$ cat src/rtl/otter_sim_pkg.sv
// Shared types for the OTTER simulation/bring-up run controller.
package otter_sim_pkg;

    typedef enum logic [1:0] {
        StIdle,
        StReset,
        StRun,
        StDone
    } run_state_t;

    typedef enum logic [1:0] {
        FcNone    = 2'b00,
        FcSigFail = 2'b01,
        FcTimeout = 2'b10
    } fail_code_t;

endpackage

$ cat src/rtl/obs_stable_detect.sv
// Tracks how many consecutive identical samples of obs have been seen, saturating at
// STABLE_CYCLES; stable flags the sample that completes (or extends) a full-length run.
module obs_stable_detect #(
    parameter int unsigned WIDTH         = 16,
    parameter int unsigned STABLE_CYCLES = 3
) (
    input  logic             clk,
    input  logic             rst,
    input  logic             clr,
    input  logic             sample_en,
    input  logic [WIDTH-1:0] obs,
    output logic             stable,
    output logic [WIDTH-1:0] value
);

    localparam int unsigned LenW = $clog2(STABLE_CYCLES + 1);
    localparam logic [LenW-1:0] LenMax = LenW'(STABLE_CYCLES);

    logic [LenW-1:0]  len_q, len_d;
    logic [WIDTH-1:0] prev_q;

    // len_q == 0 means no sample taken since clear, so the first sample always restarts at 1.
    always_comb begin
        len_d = len_q;
        if (len_q == '0 || obs != prev_q) begin
            len_d = LenW'(1);
        end else if (len_q != LenMax) begin
            len_d = len_q + 1'b1;
        end
    end

    assign stable = sample_en && (len_d == LenMax);
    assign value  = obs;

    always_ff @(posedge clk) begin
        if (rst || clr) begin
            len_q  <= '0;
            prev_q <= '0;
        end else if (sample_en) begin
            len_q  <= len_d;
            prev_q <= obs;
        end
    end

endmodule

$ cat src/rtl/otter_run_monitor.sv
// Run controller: holds the DUT in reset, releases it, then waits for a stable PASS/FAIL
// signature on obs or a timeout, and latches the verdict.
module otter_run_monitor
    import otter_sim_pkg::*;
#(
    parameter int unsigned     WIDTH         = 16,
    parameter int unsigned     RST_CYCLES    = 4,
    parameter int unsigned     TIMEOUT       = 1000,
    parameter int unsigned     STABLE_CYCLES = 3,
    parameter logic [WIDTH-1:0] PASS_VALUE   = 16'hC0DE,
    parameter logic [WIDTH-1:0] FAIL_VALUE   = 16'hDEAD,
    parameter int unsigned     CNT_W         = 32
) (
    input  logic             clk,
    input  logic             rst,
    input  logic             start,
    input  logic [WIDTH-1:0] obs,
    output logic             dut_rst,
    output logic             running,
    output logic             done,
    output logic             pass,
    output logic [1:0]       fail_code,
    output logic [CNT_W-1:0] cycles,
    output logic [WIDTH-1:0] last_obs
);

    localparam int unsigned     HoldW      = $clog2(RST_CYCLES + 1);
    localparam logic [HoldW-1:0] HoldLast  = HoldW'(RST_CYCLES - 1);
    localparam logic [CNT_W-1:0] TimeoutVal = CNT_W'(TIMEOUT);
    localparam logic [CNT_W-1:0] CntMax    = '1;

    run_state_t       state_q, state_d;
    fail_code_t       fc_q, fc_d;
    logic [HoldW-1:0] hold_q, hold_d;
    logic [CNT_W-1:0] cycles_q, cycles_d, cycles_inc;
    logic [WIDTH-1:0] last_q, last_d;
    logic             pass_q, pass_d;
    logic             dut_rst_q, running_q, done_q;
    logic             det_clr, det_en, det_stable;
    logic [WIDTH-1:0] det_value;

    obs_stable_detect #(
        .WIDTH        (WIDTH),
        .STABLE_CYCLES(STABLE_CYCLES)
    ) u_detect (
        .clk      (clk),
        .rst      (rst),
        .clr      (det_clr),
        .sample_en(det_en),
        .obs      (obs),
        .stable   (det_stable),
        .value    (det_value)
    );

    assign cycles_inc = (cycles_q == CntMax) ? cycles_q : cycles_q + 1'b1;

    always_comb begin
        state_d  = state_q;
        hold_d   = hold_q;
        cycles_d = cycles_q;
        pass_d   = pass_q;
        fc_d     = fc_q;
        last_d   = last_q;
        det_clr  = 1'b0;
        det_en   = 1'b0;
        unique case (state_q)
            StIdle, StDone: begin
                if (start) begin
                    state_d  = StReset;
                    hold_d   = '0;
                    cycles_d = '0;
                    pass_d   = 1'b0;
                    fc_d     = FcNone;
                    last_d   = '0;
                    det_clr  = 1'b1;
                end
            end
            StReset: begin
                if (hold_q == HoldLast) begin
                    state_d = StRun;
                end else begin
                    hold_d = hold_q + 1'b1;
                end
            end
            StRun: begin
                det_en   = 1'b1;
                cycles_d = cycles_inc;
                // Signature verdicts are checked first so they win over a coincident timeout.
                if (det_stable && det_value == PASS_VALUE) begin
                    state_d = StDone;
                    pass_d  = 1'b1;
                    fc_d    = FcNone;
                    last_d  = det_value;
                end else if (det_stable && det_value == FAIL_VALUE) begin
                    state_d = StDone;
                    fc_d    = FcSigFail;
                    last_d  = det_value;
                end else if (cycles_inc == TimeoutVal) begin
                    state_d = StDone;
                    fc_d    = FcTimeout;
                    last_d  = det_value;
                end
            end
            default: state_d = StIdle;
        endcase
    end

    always_ff @(posedge clk) begin
        if (rst) begin
            state_q   <= StIdle;
            hold_q    <= '0;
            cycles_q  <= '0;
            pass_q    <= 1'b0;
            fc_q      <= FcNone;
            last_q    <= '0;
            dut_rst_q <= 1'b1;
            running_q <= 1'b0;
            done_q    <= 1'b0;
        end else begin
            state_q   <= state_d;
            hold_q    <= hold_d;
            cycles_q  <= cycles_d;
            pass_q    <= pass_d;
            fc_q      <= fc_d;
            last_q    <= last_d;
            dut_rst_q <= (state_d != StRun);
            running_q <= (state_d == StRun);
            done_q    <= (state_d == StDone);
        end
    end

    assign dut_rst   = dut_rst_q;
    assign running   = running_q;
    assign done      = done_q;
    assign pass      = pass_q;
    assign fail_code = fc_q;
    assign cycles    = cycles_q;
    assign last_obs  = last_q;

endmodule

$ cat config.mk
export PLATFORM = ihp-sg13g2
export DESIGN_NAME = otter_run_monitor
export DESIGN_NICKNAME = d
export VERILOG_FILES = /design/src/rtl/otter_sim_pkg.sv /design/src/rtl/obs_stable_detect.sv /design/src/rtl/otter_run_monitor.sv
export SDC_FILE = /design/constraint.sdc
export NUM_CORES = 1
export LEC_CHECK = 0
export BUFFER_PORTS_ARGS = -buffer_cell sg13g2_buf_2
export CAP_MARGIN = 20
export CORE_MARGIN = 20
export CORE_UTILIZATION = 50
export CTS_CLUSTER_SIZE = 8
export DETAILED_ROUTE_END_ITERATION = 12
export PLACE_DENSITY = 0.75
export SYNTH_ARGS = -nofsm -noshare
export SYNTH_HDL_FRONTEND = slang
export SYNTH_SLANG_ARGS = --single-unit
$ cat constraint.sdc
create_clock -name clk -period 1.75 [get_ports clk]
set_input_delay 0 -clock clk [delete_from_list [all_inputs] [get_ports clk]]
set_output_delay 0 -clock clk [all_outputs]
set_load 0.05 [all_outputs]
# After elaboration in Yosys (flattened, before gate mapping)
# Index checks and enable logic that the tools add are counted.
dict set report classes {
  addsub 3
  eq_ne 18
  mux 30
  n_reduce_logical 14
}
# cell n
set op_table {}
lappend op_table {{16-bit two-way mux} 4}
lappend op_table {{32-bit two-way mux} 2}
lappend op_table {{32-bit case mux with 2 select lines} 1}
lappend op_table {{32-bit by 1-bit adder with 32-bit output, second input constant} 1}
lappend op_table {{16-bit equality test, second input constant} 2}
lappend op_table {{32-bit by 10-bit equality test with 1-bit output, second input constant} 1}
lappend op_table {{32-bit equality test, second input constant} 1}
lappend op_table {{16-bit case mux with 2 select lines} 1}
lappend op_table {{2-bit two-way mux} 11}
lappend op_table {{16-bit inequality test} 1}
lappend op_table {{2-bit equality test, second input constant} 5}
lappend op_table {{2-bit inequality test, second input constant} 5}
lappend op_table {{3-bit AND reduction} 3}
lappend op_table {{3-bit two-way mux} 2}
lappend op_table {{2-bit case mux with 3 select lines} 1}
lappend op_table {{3-bit case mux with 2 select lines} 1}
lappend op_table {{1-bit two-way mux} 5}
lappend op_table {{2-bit zero test} 2}
lappend op_table {{4-bit inequality test, second input constant} 1}
lappend op_table {{2-bit case mux with 2 select lines} 1}
lappend op_table {{2-bit nonzero test} 2}
lappend op_table {{3-bit by 1-bit adder with 3-bit output, second input constant} 1}
lappend op_table {{3-bit by 2-bit equality test with 1-bit output, second input constant} 1}
lappend op_table {{1-bit logical AND} 3}
lappend op_table {{other kinds (6)} 7}
dict set report totals {
  register_bits 77
  inputBits 19
  out_inout_bits 54
  word_cells 76
}

# Depth between registers and ports, before layout
# Gate-level depths: netlist of the first run.
dict set report logic_depth {
  depth_word 10
  mapped_depth 12
  depth_no_buf 8
}

# Cells and area by module
# From an unflattened synthesis of the first run, not the netlist that was laid out.
dict set report hier_totals {
  cells_unflattened 583
  hier_area_um2 8603.8
}
# mod n_inst cells_each area_per_inst_um2 seq_area_each_um2
set by_module_without_submodules {}
lappend by_module_without_submodules {otter_run_monitor 1 462 6745.9 2890.3}
lappend by_module_without_submodules {obs_stable_detect 1 121 1857.9 881.8}

# Least setup slack after synthesis of the first run
# OpenSTA, ideal clock, no wires.
dict set report synth_path {
  path_type {register to register}
  startpoint {reg cycles_q[0], in the netlist cycles[0]}
  endpoint {reg last_q[6], in the netlist last_obs[6]}
  setup_time_ns 0.127
  arrival_ns 1.730
  t_required_ns 1.623
  path_slack_ns -0.107
  stages_incl_launch_ff 13
  n_path_buf 5
  period_less_slack_ns 1.857
  path_cell_list {dfrbpq_1 buf_8 nand4_1 buf_4 or4_1 buf_4 or4_1 a221oi_1 nand4_1 buf_4 buf_16 nand4_1 o21ai_1}
}
dict set report synth_via {
  elab_chain_len 5
  elab_cells_between_ends 6
  cone_classes {1 x add/sub; 3 x eq/ne; 1 x mux; 1 x reduce/logical}
}
# element line
set synth_lines {}
lappend synth_lines {{start, declared} otter_run_monitor.sv:35} ;# logic [CNT_W-1:0] cycles_q, cycles_d, cycles_inc;
lappend synth_lines {{start signal, assigned} otter_run_monitor.sv:122} ;# cycles_q <= cycles_d;
lappend synth_lines {{32-bit by 1-bit adder with 32-bit output / 32-bit equality test (equally long branches)} otter_run_monitor.sv:55} ;# assign cycles_inc = (cycles_q == CntMax) ? cycles_q : cycles_q + 1'b1;
lappend synth_lines {{32-bit two-way mux (*)} otter_run_monitor.sv:55}
lappend synth_lines {{32-bit by 10-bit equality test with 1-bit output (*)} otter_run_monitor.sv:98} ;# end else if (cycles_inc == TimeoutVal) begin
lappend synth_lines {{4-bit inequality test (no source line) (*)} -}
lappend synth_lines {{3-bit AND reduction (no source line) (*)} -}
lappend synth_lines {{end signal, assigned} otter_run_monitor.sv:125} ;# last_q <= last_d;
lappend synth_lines {{end, declared} otter_run_monitor.sv:36} ;# logic [WIDTH-1:0] last_q, last_d;
# Mark *: on every way between the ends. The rest lies on a longest branch, timed or not.
# A chain may end at the register's enable or synchronous reset.

# Final worst setup path of the first run
dict set report layout_path {
  startpoint {reg cycles_q[6], in the netlist cycles[6]}
  endpoint {reg last_q[10], in the netlist last_obs[10]}
}
# The elaborated chain is that of the path after synthesis.

==> results of run 1 <==
==> logic make-up after synthesis <==
group / synth area share
and+or+nand+nor: 0.2658
other: 0.0008664
buffers and inverters: 0.08123
DFF: 0.4503
AOI/OAI and AO/OA: 0.1724
xor gates and xnor gates: 0.02946
==> worst max-delay path: cells and delay by family, from the launching register on <==
kind	cells	cell delay, ns
AO/OA/AOI/OAI	2	0.30
buffers and inverters	3	0.42
AND/OR/NAND/NOR	5	0.68
flip-flops	1	0.20
==> metal layers <==
| metal | vias up | wire length, um | track usage |
|---|---|---|---|
| Metal5 | - | 21 | 0 |
| Metal4 | 4 | 1049 | 0.0001605 |
| Metal3 | 214 | 8230 | 0.1352 |
| Metal2 | 2225 | 10080 | 0.2286 |
| Metal1 | 2438 | - | - |
==> repair_timing <==
action,in CTS,in global routing
pin swaps,6,31
hold buffers,19,0
endpoints found under the hold margin,38,0
resized for setup,1,16
setup endpoints to repair,16,31
setup buffers,2,22
==> report_power, final <==
group | internal (mW) | switching, mW
clock | 0.764 | 0.510
combinational | 0.0586 | 0.0954
sequential | 2.38 | 0.00369
total | 3.20 | 0.610
==> flip-flops by register name, indices dropped and copies added, names as in the netlist <==
register         flops
last_obs            16
hold_q               3
running              1
u_detect.prev_q     16
fail_code            2
done                 1
u_detect.len_q       2
pass                 1
cycles              32
state_q              2
dut_rst              1
==> worst min-delay path by stage <==
stage / startpoint / to / slack [ns] / cells after the start
final: rst / fail_code[1]$_SDFFE_PP0P_ / 0.19 / 3
after global routing: rst / fail_code[1]$_SDFFE_PP0P_ / 0.19 / 3
after CTS: rst / fail_code[1]$_SDFFE_PP0P_ / 0.18 / 3
after detailed placement: rst / fail_code[1]$_SDFFE_PP0P_ / 0.18 / 2
after global placement: rst / fail_code[1]$_SDFFE_PP0P_ / 0.17 / 2
after floorplan: obs[0] / last_obs[0]$_SDFFE_PP0P_ / 0.11 / 2
==> placed cells by master, fill, tap and decap left out, drive strengths merged, types with 4 or more instances in the layout <==
cell type / synthesis / routed
buf: 54 / 196
tiehi: 1 / 77
dfrbpq: 77 / 77
o21ai: 74 / 74
nand2: 73 / 73
a21oi: 60 / 60
nand4: 34 / 34
nor2: 34 / 34
nand3: 21 / 21
nor3: 21 / 21
dlygate4sd3: 0 / 19
inv: 15 / 18
xor2: 16 / 16
nor4: 14 / 14
nor2b: 10 / 10
and2: 10 / 10
a22oi: 10 / 10
nand2b: 9 / 9
or4: 7 / 7
a21o: 6 / 6
or2: 4 / 4
==> per-stage QoR <==
stage / utilization / cell area, um^2
after floorplan: - / 8956
after global placement: 0.5927 / 9546
after detailed placement: 0.5927 / 9546
after CTS: 0.6432 / 10360
after global routing: 0.6588 / 10610
final: 0.6588 / 10610
==> cell type report <==
cell class | count | share of cell area
clock buffers | 28 | 0.04446
flip-flops and latches | 77 | 0.3584
multi-input cells | 416 | 0.3729
tie cells | 77 | 0.05267
clock inverters | 3 | 0.001539
inverters | 15 | 0.007695
repair buffers | 187 | 0.1623
==> cell usage after synthesis, types with 2 or more instances <==
cell	count
a21o_1	6
a21oi_1	60
or2_1	4
dfrbpq_1	77
nand3_1	21
nand2b_1	9
buf_8	5
buf_1	30
xor2_1	16
nor4_1	12
and2_1	10
or4_1	7
inv_1	15
and4_1	3
or3_1	3
a221oi_1	3
buf_4	10
nor3_1	21
nor2b_1	10
nand4_1	34
o21ai_1	74
nand2_1	73
a22oi_1	10
nor4_2	2
buf_2	8
nor2_1	33
==> run metrics, run 1 <==
Crit. End Element=flip-flop; Slew headroom=0.8592; Fmax=581.8 MHz; Synth area leader=dfrbpq_1; leakage power=394.4 nW; DR iter-0 viols=311; num ports=73; core area=16110 um^2; initial antenna violation count=0; final setup TNS=0 ns; unrepaired setup endpoints after global routing=yes; gr ovfl total=0; reg2reg start=cycles[6]$_SDFFE_PP0P_; GRT Overall Usage=0.08813; cell count of the worst reg-to-reg path=10; Slew @ Worst Pin=0.3530 ns; Yosys top cell area share=0.4503; Worst-path clk slew=0.04 ns; worst hold slack=0.1895 ns; worst clock skew=0.007022 ns; Die Span Y=169.4 um; Ant. Diodes=0; dpl ws=-0.06332 ns; largest net degree at the start of global routing=17; htree depth=4; PwrDens=359.5 nW/um^2; sequential fraction of the synthesis area=0.4503; Final GP Congestion=0.4918; Post-synth top flop=dfrbpq_1; most frequent CP cell=nand4_1; total CTS buffers=17; count of state elements after synthesis=77; DR DRC count=0; Routed WL per cell=24.14 um; root buffer cell=buf_4; drt via density=6.078; max-slew violations=0; status=finished with violations; Worst Path Arrival=1.93 ns; Tapcell Cnt=0; worst-skew pair later-pin latency=0.33 ns; vias in the first global route=4631; die width=169.4 um; hpwl dp=14.30 mm; Routed WL=19.38 mm; Die ar.=28710 um^2; violated checks=max-fanout violations; Setup CP Type=flip-flop to flip-flop; Filler Cell Count=842; Worst Setup SP=cycles[6]$_SDFFE_PP0P_; area grow syn2layout=26.66%; Syn. warnings=1; largest cells by area after synthesis=dfrbpq_1 45%, o21ai_1 8.0%, a21oi_1 6.5%; r2r setup slk=0.03 ns; Final nets=810; first-pass GRT wire length=29.30 mm; CP Max Fanout=8; slack of the critical path=0.03131 ns; CP max stage cell=a221oi_1; max-fanout violation count=1; # rows=33; vias=4881; crit path to=last_obs[10]$_SDFFE_PP0P_; overall power=3.814 mW; Final setup viols=0; Final Hold Fails=0; Initial Util=0.5201; minimum clock period=1.719 ns; critical-path cell list=nand4_1, buf_2, nor3_2, nand4_1, a221oi_1, nand4_1, buf_2, buf_8, nand4_1, o21ai_1; Avg Cell Area, Syn=14.88 um^2; CTS sink count=77; HP Class=input port to flip-flop; antenna viol nets, final=0; Netlist Area Pre-Place=8377 um^2; Syn Inst Count=563; first drt pass iteration count=5; multi-input logic area=3957 um^2; # port buffers=72; Max VDD drop=4158 uV; fin crit share=0.9821; FF+latch area=3803 um^2; Worst Setup Start Kind=flip-flop; WP data required=1.96 ns; total of max-cap violations=0; Layout Cells excl Fill=803; slowest cell delay on critical path=0.23 ns; library cells used by synthesis=33; clock buffer depth=2; CTS tree=done; reg2reg end=last_obs[10]$_SDFFE_PP0P_; share of layout cells above drive strength 1=0.1594; placed cell count=729
Note: power is estimated with default switching activity, not from simulation.
==> run 2: changes to the inputs <==
==> constraint.sdc (replaced) <==
create_clock -name clk -period 1.75 [get_ports clk]
set_input_delay 0.35 -clock clk [delete_from_list [all_inputs] [get_ports clk]]
set_output_delay 0.35 -clock clk [all_outputs]
set_load 0.05 [all_outputs]
==> run 2 against run 1 <==
Compared with the run above:
- the run still ends with max-fanout violations unresolved
- sequential power hardly changed
- worst setup slack better by 0.0067 ns
- critical path depth is 2 lower
- sequential cell count stayed put
==> run metrics, run 2 (synthesis results as in run 1) <==
GRT Overall Usage=0.09084; leakage power=407.1 nW; Metal4 WL=771 um; drt via density=5.907; area grow syn2layout=22.78%; Crit. End Element=flip-flop; die width=169.4 um; hold-fix buffers at CTS=0; # port buffers=72; max-slew violations=0; commonest non-fill, non-tap cell in the layout=buf_1; Setup CP Type=flip-flop to flip-flop; Die ar.=28710 um^2; root buffer cell=buf_4; Final nets=793; Worst-path clk slew=0.04 ns; CTS sink count=77; total of max-cap violations=0; # rows=33; unrepaired setup endpoints after global routing=yes; Tapcell Cnt=0; Layout Cells excl Fill=786; first-pass GRT wire length=29.96 mm; first drt pass iteration count=5; DR iter-0 viols=312; hpwl dp=14.68 mm; dpl ws=-0.04032 ns; Final GP Congestion=0.4937; Routed WL per cell=23.99 um; vias=4643; Die Span Y=169.4 um; Metal3 wire length=8.173 mm; total CTS buffers=17; gr ovfl total=0; CTS tree=done; worst-skew pair later-pin latency=0.34 ns; Slew @ Worst Pin=0.3210 ns; num ports=73; violated checks=max-fanout violations; clock buffer depth=2; Initial Util=0.5201; max reg flops=32; Worst Setup Start Kind=flip-flop; Filler Cell Count=869; minimum clock period=1.712 ns; HP Class=input port to flip-flop; fin crit share=0.9783; max-fanout violation count=1; final setup TNS=0 ns; initial antenna violation count=0; status=finished with violations; commonest non-fill, non-tap cells in the layout=96 x buf_1, 80 x buf_2, 77 x tiehi, 74 x o21ai_1, 73 x nand2_1; Slew headroom=0.8720; placed cell count=745; overall power=3.795 mW; Ant. Diodes=0; worst clock skew=0.006266 ns; Fmax=584.1 MHz; largest net degree at the start of global routing=17; Max VDD drop=9704 uV; WP data required=1.95 ns; Worst Path Arrival=1.91 ns; Final Hold Fails=0; htree depth=4; slack of the critical path=0.03801 ns; vias in the first global route=4615; Final setup viols=0; core area=16110 um^2; share of layout cells above drive strength 1=0.1590; DR DRC count=0; antenna viol nets, final=0; CP Max Fanout=8; Core Util, Final=0.6386; wl on Metal2=9.864 mm; PwrDens=369.0 nW/um^2; Routed WL=18.86 mm
[run 2: per-stage QoR]
step	area [um^2]	hold WS [ns]
2_1_floorplan	8956	0.2790
4_1_cts	10180	0.1717
3_3_place_gp	9671	0.2804
3_5_place_dp	9671	0.2874
6_report	10290	0.1837
5_1_grt	10290	0.1643
[run 2: layout make-up]
type	count	area [um^2]	area share
Inverter	15	81.65	0.007938
Clock inverter	3	16.33	0.001588
Timing Repair Buffer	170	1424	0.1385
Clock buffer	28	471.7	0.04586
Multi-Input combinational cell	416	3928	0.3819
Sequential cell	77	3805	0.3699
Tie cell	77	558.8	0.05433
[run 2: final timing paths]
path | from | end | slack, ns | cells after the start
hold / removal | rst | cycles[28]$_SDFFE_PP0P_ | 0.18 | 2
hold reg to reg | last_obs[5]$_SDFFE_PP0P_ | last_obs[5]$_SDFFE_PP0P_ | 0.30 | 2
setup / recovery | cycles[19]$_SDFFE_PP0P_ | last_obs[10]$_SDFFE_PP0P_ | 0.04 | 8
setup reg to reg | cycles[19]$_SDFFE_PP0P_ | last_obs[10]$_SDFFE_PP0P_ | 0.04 | 8
[run 2: worst max-delay path, stage by stage, from the launching register on]
cell and delay, ns:
dfrbpq_1 0.24, nand4_1 0.20, nor4_1 0.29, nand4_1 0.23, o21ai_1 0.12, and3_2 0.20
nor2_2 0.06, buf_2 0.13, o21ai_1 0.11
[run 2: repair_timing]
item,4_1_cts,5_1_grt
gates cloned,0,0
pin swaps,2,20
gates resized for setup,0,11
setup endpoints to repair,16,37
setup buffers,2,9
[run 2: layer usage]
| metal | share of wire | track usage | up-vias |
|---|---|---|---|
| Metal1 | - | - | 2405 |
| Metal2 | 0.52 | 0.2324 | 2085 |
| Metal3 | 0.43 | 0.1404 | 148 |
| Metal4 | 0.041 | 0.001926 | 5 |
| Metal5 | 0.0027 | 0 | - |
[run 2: power by group]
group | switching [mW] | internal, mW
Sequential | 0.00339 | 2.38
Combinational | 0.0920 | 0.0405
Clock | 0.513 | 0.765
Total | 0.608 | 3.19
==> run 3: changes to the inputs <==
- CELL_PAD_IN_SITES_DETAIL_PLACEMENT: unset -> 1
- CELL_PAD_IN_SITES_GLOBAL_PLACEMENT: unset -> 2
- CORE_UTILIZATION: 50 -> 34
- PLACE_DENSITY: 0.75 -> unset
- PLACE_DENSITY_LB_ADDON: unset -> 0.1
==> run 3 against run 2 <==
Compared with the run above:
- the run still ends with max-fanout violations unresolved
- hold slack improved by 0.043 ns
- worst setup slack got worse by 0.017 ns
- sequential share of layout area shrank 2.5 points
- sequential power is essentially flat
- non-clock buffer count rose by 33
- clock skew is 0.0023 ns lower
- register-to-register slack lost 0.02 ns
- design area rose by 7.1%
- largest power group unchanged
==> run metrics, run 3 (synthesis results as in run 1) <==
root buffer cell=buf_8; Final Hold Fails=0; # port buffers=72; Final nets=826; Clock Power Share=0.451; worst hold slack=0.2270 ns; unrepaired setup endpoints after global routing=yes; drt via density=5.767; critical-path cell list=nand4_1, buf_1, nor4_2, nand3_1, a22oi_1, and3_2, nor2_2, buf_2, o21ai_1; multi-input logic area=3959 um^2; vias in the first global route=4994; core area=23660 um^2; commonest non-fill, non-tap cells in the layout=121 x buf_1, 83 x buf_2, 77 x tiehi, 74 x o21ai_1, 73 x nand2_1; Worst Setup Start Kind=flip-flop; Die Span Y=197.0 um; hold-fix buffers at CTS=0; vias=4729; Worst Path Arrival=1.90 ns; Final GP Congestion=0.5142; CTS tree=done; Die ar.=38800 um^2; hpwl dp=17.68 mm; reg2reg start=cycles[10]$_SDFFE_PP0P_; Final setup viols=0; # rows=40; max-fanout violation count=1; htree depth=4; violated checks=max-fanout violations; Hold Path End=state_q[0]$_SDFF_PP0_; Core Util, Final=0.4657; r2r setup slk=0.02 ns; Initial Util=0.3541; commonest non-fill, non-tap cell in the layout=buf_1; combinational share of power=0.031; PwrDens=418.7 nW/um^2; CTS sink count=77; antenna viol nets, final=0; Tapcell Cnt=0; initial antenna violation count=0; total of max-cap violations=0; gr ovfl total=0; Fmax=578.5 MHz; leakage power=765.7 nW; Max VDD drop=8588 uV; crit-path leading delay family=simple AND/OR/NAND/NOR gates; worst hold path startpoint=rst; Filler Cell Count=1729; clock buffer depth=2; Routed WL per cell=27.26 um; status=finished with violations; Sw Share=0.1586; minimum clock period=1.729 ns; num ports=73; die width=197.0 um; slowest cell delay on critical path=0.24 ns; reg2reg end=last_obs[10]$_SDFFE_PP0P_; Sw Pwr=0.7317 mW; max-slew violations=0; Ant. Diodes=0; HP Class=input port to flip-flop; Routed WL=22.36 mm; worst clock skew=0.003971 ns; CP max stage cell=nor4_2; Setup CP Type=flip-flop to flip-flop; WHS Path Cells=2; CP Max Fanout=7; Flop pwr share=0.518; FF+latch area=3799 um^2; worst-skew pair later-pin latency=0.30 ns; Slew headroom=0.8258; area grow syn2layout=31.54%; cell count of the worst reg-to-reg path=9; CP bufs+invs=2; WP data required=1.92 ns; Worst-path clk slew=0.03 ns; total CTS buffers=17; first-pass GRT wire length=34.26 mm; DR DRC count=0; largest net degree at the start of global routing=17; first drt pass iteration count=4; max reg flops=32; GRT Overall Usage=0.07714; Crit. End Element=flip-flop; share of layout cells above drive strength 1=0.1659; fin crit share=0.9878; Slew @ Worst Pin=0.4367 ns; DR iter-0 viols=226; internal power=3.881 mW
==> run 3: power groups by stage <==
stage               registers [mW]  logic, mW  clock network [mW]
floorplan                     2.41     0.0787                   0
global placement              2.41      0.139                   0
detailed placement            2.41      0.143                   0
CTS                           2.39      0.143                2.12
global route                  2.39      0.164                2.20
finish                        2.39      0.144                2.08
==> run 3: layout make-up <==
class / count / share of cell area
Tie cell: 77 / 0.05072
Timing Repair Buffer: 203 / 0.1604
Multi-Input combinational cell: 416 / 0.3593
Clock buffer: 29 / 0.07591
Sequential cell: 77 / 0.3448
Inverter: 15 / 0.007410
Clock inverter: 3 / 0.001482
==> run 3: per-stage QoR <==
stage / instances / setup TNS [ns] / area, um^2 / setup slack (ns) / total power, mW
global placement: 774 / -0.5230 / 9945 / -0.04349 / 2.550
finish: 820 / 0 / 11020 / 0.02142 / 4.613
CTS: 807 / 0 / 10810 / 0.01272 / 4.656
global route: 820 / -1.519 / 11020 / -0.1184 / 4.749
floorplan: 639 / 0 / 8956 / 0.009542 / 2.488
detailed placement: 774 / -1.109 / 9945 / -0.08660 / 2.554
==> run 3: worst reg2reg max path: cells and delay by family, from the launching register on <==
family,cells,stage delay [ns]
compound gates,2,0.29
flops,1,0.19
simple gates,5,0.84
buf+inv,2,0.28
==> run 3: how the worst max path moves through the flow <==
stage	startpoint	end	slack, ns	depth (start not counted)
after global placement	obs[10]	last_obs[8]$_SDFFE_PP0P_	-0.04	9
after global routing	cycles[15]$_SDFFE_PP0P_	last_obs[10]$_SDFFE_PP0P_	-0.12	10
after detailed placement	obs[10]	last_obs[2]$_SDFFE_PP0P_	-0.09	9
after floorplan	cycles[0]$_SDFFE_PP0P_	last_obs[6]$_SDFFE_PP0P_	0.01	12
final	cycles[10]$_SDFFE_PP0P_	last_obs[10]$_SDFFE_PP0P_	0.02	9
after CTS	cycles[11]$_SDFFE_PP0P_	last_obs[11]$_SDFFE_PP0P_	0.01	10
==> run 3: what timing repair did <==
item	CTS	global route
setup buffers	1	14
endpoints found under the setup margin	11	41
resized for setup	0	16
pin swaps	1	24
==> run 3: layer usage <==
metal   wire length, um  vias to the layer above  GRT usage
Metal2            11410                     2166     0.1837
Metal3            10410                       90     0.1304
Metal5                9                        -          0
Metal4              528                        4          0
Metal1                -                     2469          -
